**src/rtl/sound_ram_player.sv**
```systemverilog
// Playback reader: walks sound_ram over a latched [lo,hi] range and streams samples out.
// Latency: start -> sample_valid after 2 edges; 3 cycles/sample at best; holds sample while !sample_ready.
module sound_ram_player #(
  parameter int ADDR_W = 16,
  parameter int DATA_W = 24,
  parameter int DEPTH  = 65
) (
  input  logic              clk,
  input  logic              reset_n,
  input  logic              start,
  input  logic              stop,
  input  logic              loop_en,
  input  logic [ADDR_W-1:0] start_addr,
  input  logic [ADDR_W-1:0] end_addr,
  output logic [ADDR_W-1:0] ram_addr,
  output logic              ram_we,
  input  logic [DATA_W-1:0] ram_rdata,
  output logic [DATA_W-1:0] sample_out,
  output logic              sample_valid,
  input  logic              sample_ready,
  output logic              busy,
  output logic              done,
  output logic              err
);

  localparam logic [ADDR_W-1:0] LAST = ADDR_W'(DEPTH - 1);

  typedef enum logic [1:0] {IDLE, ADDR, DATA, OUT} state_t;

  state_t              state, state_nxt;
  logic [ADDR_W-1:0]   ptr, ptr_nxt, lo, lo_nxt, hi, hi_nxt, ram_addr_nxt, end_eff;
  logic [DATA_W-1:0]   sample_nxt;
  logic                valid_nxt, done_nxt, err_nxt;

  assign ram_we  = 1'b0;
  assign busy    = (state != IDLE);
  assign end_eff = (end_addr > LAST) ? LAST : end_addr;

  always_ff @(posedge clk or negedge reset_n) begin
    if (!reset_n) state <= IDLE;
    else          state <= state_nxt;
  end

  always_comb begin
    state_nxt    = state;
    ptr_nxt      = ptr;
    lo_nxt       = lo;
    hi_nxt       = hi;
    ram_addr_nxt = ram_addr;
    sample_nxt   = sample_out;
    valid_nxt    = sample_valid;
    done_nxt     = 1'b0;
    err_nxt      = 1'b0;
    case (state)
      IDLE: begin
        // stop in the same cycle suppresses the start entirely
        if (start && !stop) begin
          if (start_addr > end_eff) begin
            err_nxt = 1'b1;
          end else begin
            lo_nxt       = start_addr;
            hi_nxt       = end_eff;
            ptr_nxt      = start_addr;
            ram_addr_nxt = start_addr;
            state_nxt    = ADDR;
          end
        end
      end
      ADDR: state_nxt = stop ? IDLE : DATA;
      DATA: begin
        if (stop) begin
          state_nxt = IDLE;
        end else begin
          sample_nxt = ram_rdata;
          valid_nxt  = 1'b1;
          state_nxt  = OUT;
        end
      end
      OUT: begin
        if (sample_ready) begin
          valid_nxt = 1'b0;
          if (stop) begin
            state_nxt = IDLE;
          end else if (ptr != hi) begin
            ptr_nxt      = ptr + 1'b1;
            ram_addr_nxt = ptr + 1'b1;
            state_nxt    = ADDR;
          end else if (loop_en) begin
            ptr_nxt      = lo;
            ram_addr_nxt = lo;
            state_nxt    = ADDR;
          end else begin
            done_nxt  = 1'b1;
            state_nxt = IDLE;
          end
        end else if (stop) begin
          valid_nxt = 1'b0;
          state_nxt = IDLE;
        end
      end
      default: state_nxt = IDLE;
    endcase
  end

  always_ff @(posedge clk or negedge reset_n) begin
    if (!reset_n) begin
      ptr          <= '0;
      lo           <= '0;
      hi           <= '0;
      ram_addr     <= '0;
      sample_out   <= '0;
      sample_valid <= 1'b0;
      done         <= 1'b0;
      err          <= 1'b0;
    end else begin
      ptr          <= ptr_nxt;
      lo           <= lo_nxt;
      hi           <= hi_nxt;
      ram_addr     <= ram_addr_nxt;
      sample_out   <= sample_nxt;
      sample_valid <= valid_nxt;
      done         <= done_nxt;
      err          <= err_nxt;
    end
  end

endmodule

```
**config.mk**
```make
export PLATFORM = ihp-sg13g2
export DESIGN_NAME = sound_ram_player
export DESIGN_NICKNAME = d
export VERILOG_FILES = /design/src/rtl/sound_ram_player.sv
export SDC_FILE = /design/constraint.sdc
export NUM_CORES = 1
export LEC_CHECK = 0
export ABC_AREA = 1
export ABC_CLOCK_PERIOD_IN_PS = 2000
export BUFFER_PORTS_ARGS = -buffer_cell sg13g2_buf_2
export CORE_ASPECT_RATIO = 1.4
export CORE_MARGIN = 24
export CORE_UTILIZATION = 49
export CTS_CLUSTER_DIAMETER = 60
export DETAILED_ROUTE_END_ITERATION = 8
export PLACE_DENSITY = 0.85
export SYNTH_ARGS = -nofsm -noshare
export SYNTH_HDL_FRONTEND = slang
export SYNTH_SLANG_ARGS = --single-unit
```
**constraint.sdc**
```tcl
create_clock -name clk -period 2 [get_ports clk]
set_input_delay 0 -clock clk [delete_from_list [all_inputs] [get_ports clk]]
set_output_delay 0 -clock clk [all_outputs]
set_load 0.1 [all_outputs]
```
==> flow_summary.ini, run 1 <==
[die]
io_pins = 107
die_h_um = 182
die-area_um2 = 26300
core-area_um2 = 12300
row_count = 34
num_tap_cells = 0
die_w_um = 144
initial_core_util_pct = 51.5

[worst_setup_path]
end_kind = register
worstSetupEndpoint = ptr[15]
cp-startpoint = ptr[0]
required_ns = 2.22
worstPathArrival_ns = 2.01
path_max_fanout = 6
start_kind = register
timing.rr.start = ptr[0]
rr_endpoint = ptr[15]
rrSetupSlack_ns = 0.20
worst-setup-path-type = register to register
rr_worst_depth = 14

[routing]
first_pass_iters = 5
drt-initial-drc-count = 290
wl_per_cell_um = 30.3
drc_errors = 0
top_layer = Metal5
routed-wl-metal4_um = 1230
routed_via_density = 6.10
postRouteAntennaNets = 0
drt-metal2-wl_um = 10400
routed_wl_um = 18300
num_vias = 3687
metal3WireLength_um = 6650

[run_status]
violations = max-fanout violations
outcome = finished, violations left

[sta]
finalHoldViolCount = 0
setup_tns_ns = 0
tightest_slew_ns = 0.518
rsz0062_at_grt = false
fin_crit_sh_pct = 89.9
max_slew_margin_pct = 79.4
skew_ns = 0.00705
setup_ws_ns = 0.203
period_needed_ns = 1.80
slew_violations = 0
drv_fanout = 1
setup_viol_count_final = 0
fmax_mhz = 556

[global_route]
grt_pass1_wl_um = 26700
grt_antenna_before_repair = 0
grt_pass1_vias = 3436
grt_util_all_layers_pct = 9.58
gr-total-overflow = 0
grt_max_degree = 17

[cells_and_area]
layout_common_cells = buf_2, nand2_1, dfrbpq_1
drive_gt1_share_pct = 22.8
area_delta_synth_final_pct = 39.0
fillers = 536
fin_nets = 656
layout_commonest_cell = buf_2
antenna_cells = 0

[synthesis]
muxShareOfSynthArea_pct = 8.04
synth.net_count = 455
synthSimpleGateAreaFrac_pct = 21.2
synth_compound_area_share_pct = 9.93
synth_cell_type_count = 30
seq_area_frac_synth_pct = 52.7
yosysWarnings = 1
syn_area_per_cell_um2 = 16.1
syn_inst = 393
synth_comb_area_leader = simple AND/OR/NAND/NOR gates
ys.flop_type = dfrbpq_1
synth_xor_xnor_area_share_pct = 2.30
netlist_area_um2 = 6320
ys_seq_elements = 68

[clocking]
cts_buffers = 17
path_clk_slew_ns = 0.03
clock_path_buffers = 2
cts.sinks = 68
clk_latency_ns = 0.33
htreeDepth = 4
tritoncts = built
cts-root-buf = buf_4

[power_and_ir_drop]
power_density_nw_per_um2 = 731
peakVddDrop_mv = 6.97
p_leak_nw = 293

[worst_hold_path]
min_path_type = primary input to register

[place]
io_buffers = 105
place_hpwl_um = 12000
pre_cts_slack_ns = 0.146
gp_congestion = 0.557

[job]
cap_violations = 0
[synthesized netlist by cell type (6+ instances only)]
cell | count | area [um2]
dfrbpq_1 | 68 | 3330
nor3_1 | 6 | 54.4
a21oi_1 | 28 | 254
a22oi_1 | 9 | 97.6
nor2_1 | 35 | 254
inv_1 | 38 | 207
mux2_1 | 28 | 508
o21ai_1 | 29 | 263
nand2_2 | 6 | 65.3
nor2b_1 | 8 | 72.6
nand2_1 | 83 | 602
nand3_1 | 8 | 72.6
buf_1 | 7 | 50.8
[power by group]
group | switching (mW) | total [mW] | internal (mW)
Sequential | 0.259 | 2.67 | 2.41
Clock | 0.412 | 1.03 | 0.620
Combinational | 2.05 | 2.72 | 0.672
[sequential cells by signal, summed over array words and instances (netlist names)]
| name | cells |
|---|---|
| sample_valid | 1 |
| err | 1 |
| hi | 7 |
| state | 2 |
| sample_out | 24 |
| done | 1 |
| ptr | 16 |
| lo | 16 |
[layer usage]
| layer | GRT usage [%] | up-vias |
|---|---|---|
| Metal5 | 0 | - |
| Metal4 | 0.603 | 4 |
| Metal3 | 11.6 | 183 |
| Metal2 | 27.8 | 1745 |
| Metal1 | - | 1755 |
[final cells by class]
class                      count  area [um2]  area share [%]
clock buffer                  17         392            4.46
timing repair buffer         195        2130            24.3
sequential                    68        3330            37.9
tie                            1        7.26          0.0826
inverter                      40         232            2.64
multi-input combinational    271        2620            29.9
clock inverter                12        65.3           0.744
[through the flow]
stage | std cells | power (mW) | hold slack [ns] | instance area, um2 | utilization (%)
3_5_place_dp | 518 | 5.25 | 0.178 | 7390 | 60.2
5_1_grt | 604 | 6.65 | 0.0860 | 8780 | 71.5
4_1_cts | 603 | 6.33 | 0.0665 | 8770 | 71.4
3_3_place_gp | 518 | 5.20 | 0.176 | 7390 | 60.2
2_1_floorplan | 393 | 4.64 | 0.0587 | 6320 | -
6_report | 604 | 6.42 | 0.0873 | 8780 | 71.5
[repair_timing]
| action | in CTS | in global routing |
|---|---|---|
| endpoints found under the setup margin | 0 | 4 |
| setup buffers | 0 | 1 |
| hold endpoints to repair | 60 | 0 |
| hold buffers | 56 | 0 |
| resized for setup | 0 | 1 |
[critical path, cell delays in order, from the launching register on]
cell and delay [ns]:
dfrbpq_1 0.25, nand2_2 0.12, nor3_2 0.12, nand4_1 0.23, nor3_2 0.22, nand4_1 0.17, buf_4 0.12, nor3_2 0.10
nand2_2 0.07, nand2_1 0.04, nand3_1 0.07, nand2_1 0.04, nand2_1 0.05, nand2_1 0.04, nand2_1 0.06
[cells by family after synthesis]
kind of cell,count (synthesis)
buffers and inverters,53
other,1
multiplexers,28
AO/OA/AOI/OAI,67
XOR/XNOR,10
flip-flops,68
AND/OR/NAND/NOR,166
[how the worst min path moves through the flow]
stage / startpoint / to / slack [ns] / cells after the start
3_5_place_dp: stop / state[1] / 0.18 / 2
2_1_floorplan: stop / state[1] / 0.06 / 1
4_1_cts: end_addr[7] / hi[3] / 0.07 / 5
5_1_grt: end_addr[7] / hi[3] / 0.09 / 5
6_report: end_addr[7] / hi[3] / 0.09 / 5
3_3_place_gp: stop / state[1] / 0.18 / 2
No activity file was read; power rests on OpenSTA's default activity.
==> run 2, diff against run 1 <==
--- a/config.mk
+++ b/config.mk
@@ -10,10 +10,11 @@
 export BUFFER_PORTS_ARGS = -buffer_cell sg13g2_buf_2
 export CORE_ASPECT_RATIO = 1.4
 export CORE_MARGIN = 24
-export CORE_UTILIZATION = 49
+export CORE_UTILIZATION = 50
 export CTS_CLUSTER_DIAMETER = 60
 export DETAILED_ROUTE_END_ITERATION = 8
-export PLACE_DENSITY = 0.85
+export MAX_ROUTING_LAYER = Metal4
+export PLACE_DENSITY = 0.86
 export SYNTH_ARGS = -nofsm -noshare
 export SYNTH_HDL_FRONTEND = slang
 export SYNTH_SLANG_ARGS = --single-unit
==> run 2 against run 1 <==
Effect of this change: the flow still finishes with violations (max-fanout violations); combinational power about the same; worst setup slack worse by 0.027 ns; clock power about the same; worst hold slack worse by 0.061 ns; total power rose by 0.22%; final area decreased by 0.43%; largest power group unchanged.
==> flow_summary.ini, run 2 (same netlist as run 1, synthesis figures left out) <==
[global_route]
grt_max_degree = 17
grt_pass1_vias = 3541
grt_pass1_wl_um = 27100
gr-total-overflow = 0
grt_util_all_layers_pct = 13.5
grt_antenna_before_repair = 0

[die]
num_tap_cells = 0
io_pins = 107
row_count = 34
die_w_um = 143
die-area_um2 = 25900
die_h_um = 181
core-area_um2 = 12200
initial_core_util_pct = 52.0

[cells_and_area]
largest_reg_flops = 24
seqCellArea_um2 = 3330
drive_gt1_share_pct = 22.6
layout_commonest_cell = buf_2
largest_registers = sample_out (24), lo (16), ptr (16)
fin_nets = 654
max_flop_register = sample_out
area_delta_synth_final_pct = 38.4
fillers = 519
antenna_cells = 0
layout_common_cells = buf_2, nand2_1, dfrbpq_1
multiInputGateArea_um2 = 2620

[routing]
routed_wl_um = 18400
postRouteAntennaNets = 0
routed_via_density = 6.28
drt-initial-drc-count = 362
drc_errors = 0
first_pass_iters = 5
num_vias = 3778
wl_per_cell_um = 30.5

[worst_hold_path]
min_path_type = primary input to register
worstHoldStart = end_addr[7]

[worst_setup_path]
crit_path_frequent_cell = nand2_1
end_kind = register
cp-startpoint = ptr[3]
slowest_stage = dfrbpq_1
required_ns = 2.21
timing.rr.start = ptr[3]
slowest_delay_ns = 0.25
worstPathArrival_ns = 2.04
cp_top_family = simple AND/OR/NAND/NOR gates
worst-setup-path-type = register to register
crit_chain = inv_1 -> nor3_2 -> nand4_1 -> nor3_2 -> nand4_1 -> buf_2 -> nor3_2 -> nand2_2 -> nand2_1 -> nand3_1 -> nand2_1 -> nand2_1 -> nand2_1 -> nand2_1
worst-path-buf-inv = 2
path_max_fanout = 5
start_kind = register

[sta]
period_needed_ns = 1.82
fin_crit_sh_pct = 91.2
slew_violations = 0
tightest_slew_ns = 0.645
drv_fanout = 1
setup_tns_ns = 0
fmax_mhz = 548
setup_viol_count_final = 0
finalHoldViolCount = 0
skew_ns = 0.00598
rsz0062_at_grt = false
max_slew_margin_pct = 74.3

[power_and_ir_drop]
power_density_nw_per_um2 = 736
p_leak_nw = 290
total_power_mw = 6.44
peakVddDrop_mv = 7.06

[clocking]
clock_path_buffers = 2
cts-root-buf = buf_4
clk_latency_ns = 0.33
ctsResizeCount = 0
cts_buffers = 17
htreeDepth = 4
cts.sinks = 68
tritoncts = built
path_clk_slew_ns = 0.03

[place]
io_buffers = 105
gp_congestion = 0.694
place_hpwl_um = 12200

[run_status]
violations = max-fanout violations
outcome = finished, violations left

[job]
cap_violations = 0
run 2: cell types whose count changed in the layout (fill, tap and decap cells not counted), sizes merged:
cell	previous run	this run
buf	156	155
dlygate4sd3	56	55
run 2: per-stage QoR:
stage | hold slack [ns] | std cells | instance area (um2) | worst slack (ns) | utilization, %
2_1_floorplan | 0.0587 | 393 | 6320 | 0.0180 | -
3_3_place_gp | 0.174 | 515 | 7360 | 0.206 | 60.6
3_5_place_dp | 0.180 | 515 | 7360 | 0.148 | 60.6
4_1_cts | 0.00305 | 599 | 8720 | 0.141 | 71.8
5_1_grt | 0.0106 | 602 | 8740 | 0.0525 | 71.9
6_report | 0.0266 | 602 | 8740 | 0.176 | 71.9
run 2: cell type report:
class	count	area share, %
Clock buffer	17	4.48
Timing Repair Buffer	193	23.9
Inverter	40	2.66
Tie cell	1	0.0830
Sequential cell	68	38.1
Clock inverter	12	0.747
Multi-Input combinational cell	271	30.0
run 2: routing by layer:
| layer | wire (um) | vias up | global-route usage, % |
|---|---|---|---|
| Metal1 | - | 1753 | - |
| Metal2 | 9720 | 1771 | 27.4 |
| Metal3 | 6880 | 254 | 12.5 |
| Metal4 | 1760 | 0 | 0.730 |
| Metal5 | 0 | - | - |
run 2: timing repair:
item	4_1_cts	5_1_grt
setup endpoints to repair	0	4
hold buffers	55	0
endpoints found under the hold margin	60	0
setup buffers	0	3
run 2: final timing paths:
check	end	slack, ns	depth (start not counted)
setup / recovery	ptr[15]	0.18	14
hold / removal	hi[6]	0.03	4
setup reg to reg	ptr[15]	0.18	14
hold reg to reg	lo[12]	0.28	2
max in group asynchronous	sample_out[3]	1.15	4
min in group asynchronous	lo[7]	0.26	2
run 2: worst reg2reg max path: stages, from the launching register on:
cell and delay [ns]:
dfrbpq_1 0.25, inv_1 0.11, nor3_2 0.15, nand4_1 0.19, nor3_2 0.20, nand4_1 0.17, buf_2 0.13, nor3_2 0.09
nand2_2 0.07, nand2_1 0.04, nand3_1 0.07, nand2_1 0.05, nand2_1 0.07, nand2_1 0.05, nand2_1 0.06
run 2: where the power goes:
part	switching [mW]	internal, mW
registers	0.258	2.41
logic	2.07	0.668
clock network	0.414	0.620
==> run 3, diff against run 2 <==
--- a/config.mk
+++ b/config.mk
@@ -13,6 +13,7 @@
 export CORE_UTILIZATION = 50
 export CTS_CLUSTER_DIAMETER = 60
 export DETAILED_ROUTE_END_ITERATION = 8
+export GPL_TIMING_DRIVEN = 0
 export MAX_ROUTING_LAYER = Metal4
 export PLACE_DENSITY = 0.86
 export SYNTH_ARGS = -nofsm -noshare
==> run 3 against run 2 <==
Effect of this change: the run still ends with max-fanout violations unresolved; critical path depth increased by 2; clock power about the same; clock skew down 0.0026 ns; fmax shrank 6.5%; first-iteration DRC count decreased by 22%; largest cell class unchanged; combinational power is 2% higher; routed wire length fell by 0.98%; final area rose by 2.0%; cell count up 2.2%; non-clock buffer count is 13 higher.
==> flow_summary.ini, run 3 (same netlist as run 1, synthesis figures left out) <==
[run_status]
outcome = finished, violations left
violations = max-fanout violations

[clocking]
clock_path_buffers = 2
cts-root-buf = buf_4
cts_buffers = 17
htreeDepth = 4
path_clk_slew_ns = 0.03
clk_latency_ns = 0.33
tritoncts = built
cts.sinks = 68

[cells_and_area]
area_delta_synth_final_pct = 41.1
largest_registers = sample_out (24), lo (16), ptr (16)
fin_nets = 667
max_flop_register = sample_out
drive_gt1_share_pct = 24.6
layout_common_cells = buf_2, nand2_1, dfrbpq_1
final_cell_area_um2 = 8920
antenna_cells = 0
largest_reg_flops = 24
layout_commonest_cell = buf_2
utilization_pct = 73.4

[worst_setup_path]
cp-startpoint = ptr[0]
end_kind = register
cp_top_family = simple AND/OR/NAND/NOR gates
crit_chain = xnor2_1 -> nand3_1 -> nor4_1 -> nand2_2 -> inv_1 -> buf_2 -> nand2b_1 -> a21oi_1 -> inv_1 -> nand2_2 -> buf_4 -> inv_8 -> buf_8 -> buf_2 -> nand2_1 -> nand2_1
required_ns = 2.21
start_kind = register
worst-setup-path-type = register to register
slowest_delay_ns = 0.24
timing.rr.start = ptr[0]
path_max_fanout = 8
worst-path-buf-inv = 7
worstPathArrival_ns = 2.16
slowest_stage = dfrbpq_1

[sta]
fmax_mhz = 513
drv_fanout = 1
slew_violations = 0
finalHoldViolCount = 0
setup_viol_count_final = 0
tightest_slew_ns = 0.281
period_needed_ns = 1.95
skew_ns = 0.00339
fin_crit_sh_pct = 97.5
max_slew_margin_pct = 88.8

[power_and_ir_drop]
power_density_nw_per_um2 = 725
peakVddDrop_mv = 5.65
p_leak_nw = 283
total_power_mw = 6.47

[place]
io_buffers = 105
place_area_um2 = 7450
place_hpwl_um = 12400
gp_congestion = 0.697

[global_route]
gr-total-overflow = 0
grt_util_all_layers_pct = 13.3
grt_pass1_wl_um = 27200
grt_antenna_before_repair = 0
grt_pass1_vias = 3493
grt_max_degree = 17

[routing]
routed_via_density = 5.94
drt-metal2-wl_um = 9920
routed_wl_um = 18200
postRouteAntennaNets = 0
first_pass_iters = 4
num_vias = 3653
wl_per_cell_um = 29.5
drc_errors = 0
drt-initial-drc-count = 284
metal3WireLength_um = 6860
routed-wl-metal4_um = 1400

[worst_hold_path]
min_path_type = primary input to async pin

[die]
core-area_um2 = 12200
row_count = 34
die_w_um = 143
initial_core_util_pct = 52.0
num_tap_cells = 0
die_h_um = 181
die-area_um2 = 25900
io_pins = 107

[job]
cap_violations = 0
[run 3: changes by cell type in the layout (fill, tap and decap cells not counted), sizes merged]
cell,before,now
buf,155,168
[run 3: power by group]
part | switching (mW) | total (mW) | internal (mW)
Sequential | 0.245 | 2.65 | 2.41
Clock | 0.404 | 1.02 | 0.620
Combinational | 2.07 | 2.79 | 0.719
[run 3: final cells by class]
type                    count  area, um2
clock inverters            12       65.3
multi-input cells         271       2650
inverters                  40        232
tie cells                   1       7.26
clock buffers              17        392
flip-flops and latches     68       3330
fillers                   504       3240
repair buffers            193       2120
plain buffers              13        125
[run 3: worst paths after layout]
kind	endpoint	cells after the start	slack, ns
worst max-delay path	ptr[10]	16	0.05
worst min-delay path	ptr[2]	2	0.02
worst max register to register	ptr[10]	16	0.05
worst min register to register	lo[10]	2	0.28
max in group asynchronous	lo[9]	5	1.23
min in group clk	hi[0]	6	0.07
[run 3: worst register-to-register path, stage delays in order (launching register included)]
cell,delay [ns]
dfrbpq_1,0.24
xnor2_1,0.12
nand3_1,0.11
nor4_1,0.20
nand2_2,0.16
inv_1,0.08
buf_2,0.14
nand2b_1,0.09
a21oi_1,0.08
inv_1,0.06
nand2_2,0.05
buf_4,0.12
inv_8,0.04
buf_8,0.07
buf_2,0.13
nand2_1,0.05
nand2_1,0.07
[run 3: metrics by stage]
step	hold WS (ns)	instances	setup slack (ns)	TNS, ns
after floorplan	0.0587	393	0.0180	0
after global placement	0.173	498	0.164	0
after detailed placement	0.180	523	0.0336	0
after CTS	0.0188	607	0.0108	0
after global routing	0.00950	615	-0.0505	-0.223
final	0.0162	615	0.0506	0
[run 3: repair_timing]
item | in CTS | in global routing
endpoints found under the setup margin | 0 | 25
hold endpoints to repair | 59 | 0
setup buffers | 0 | 8
gates resized for setup | 0 | 10
hold buffers | 55 | 0
[run 3: metal layers]
| metal | vias to the layer above | global-route usage, % | share of wire [%] |
|---|---|---|---|
| Metal1 | 1788 | - | - |
| Metal2 | 1673 | 27.3 | 55 |
| Metal3 | 192 | 12.4 | 38 |
| Metal4 | 0 | 0.487 | 7.7 |
| Metal5 | - | - | 0 |
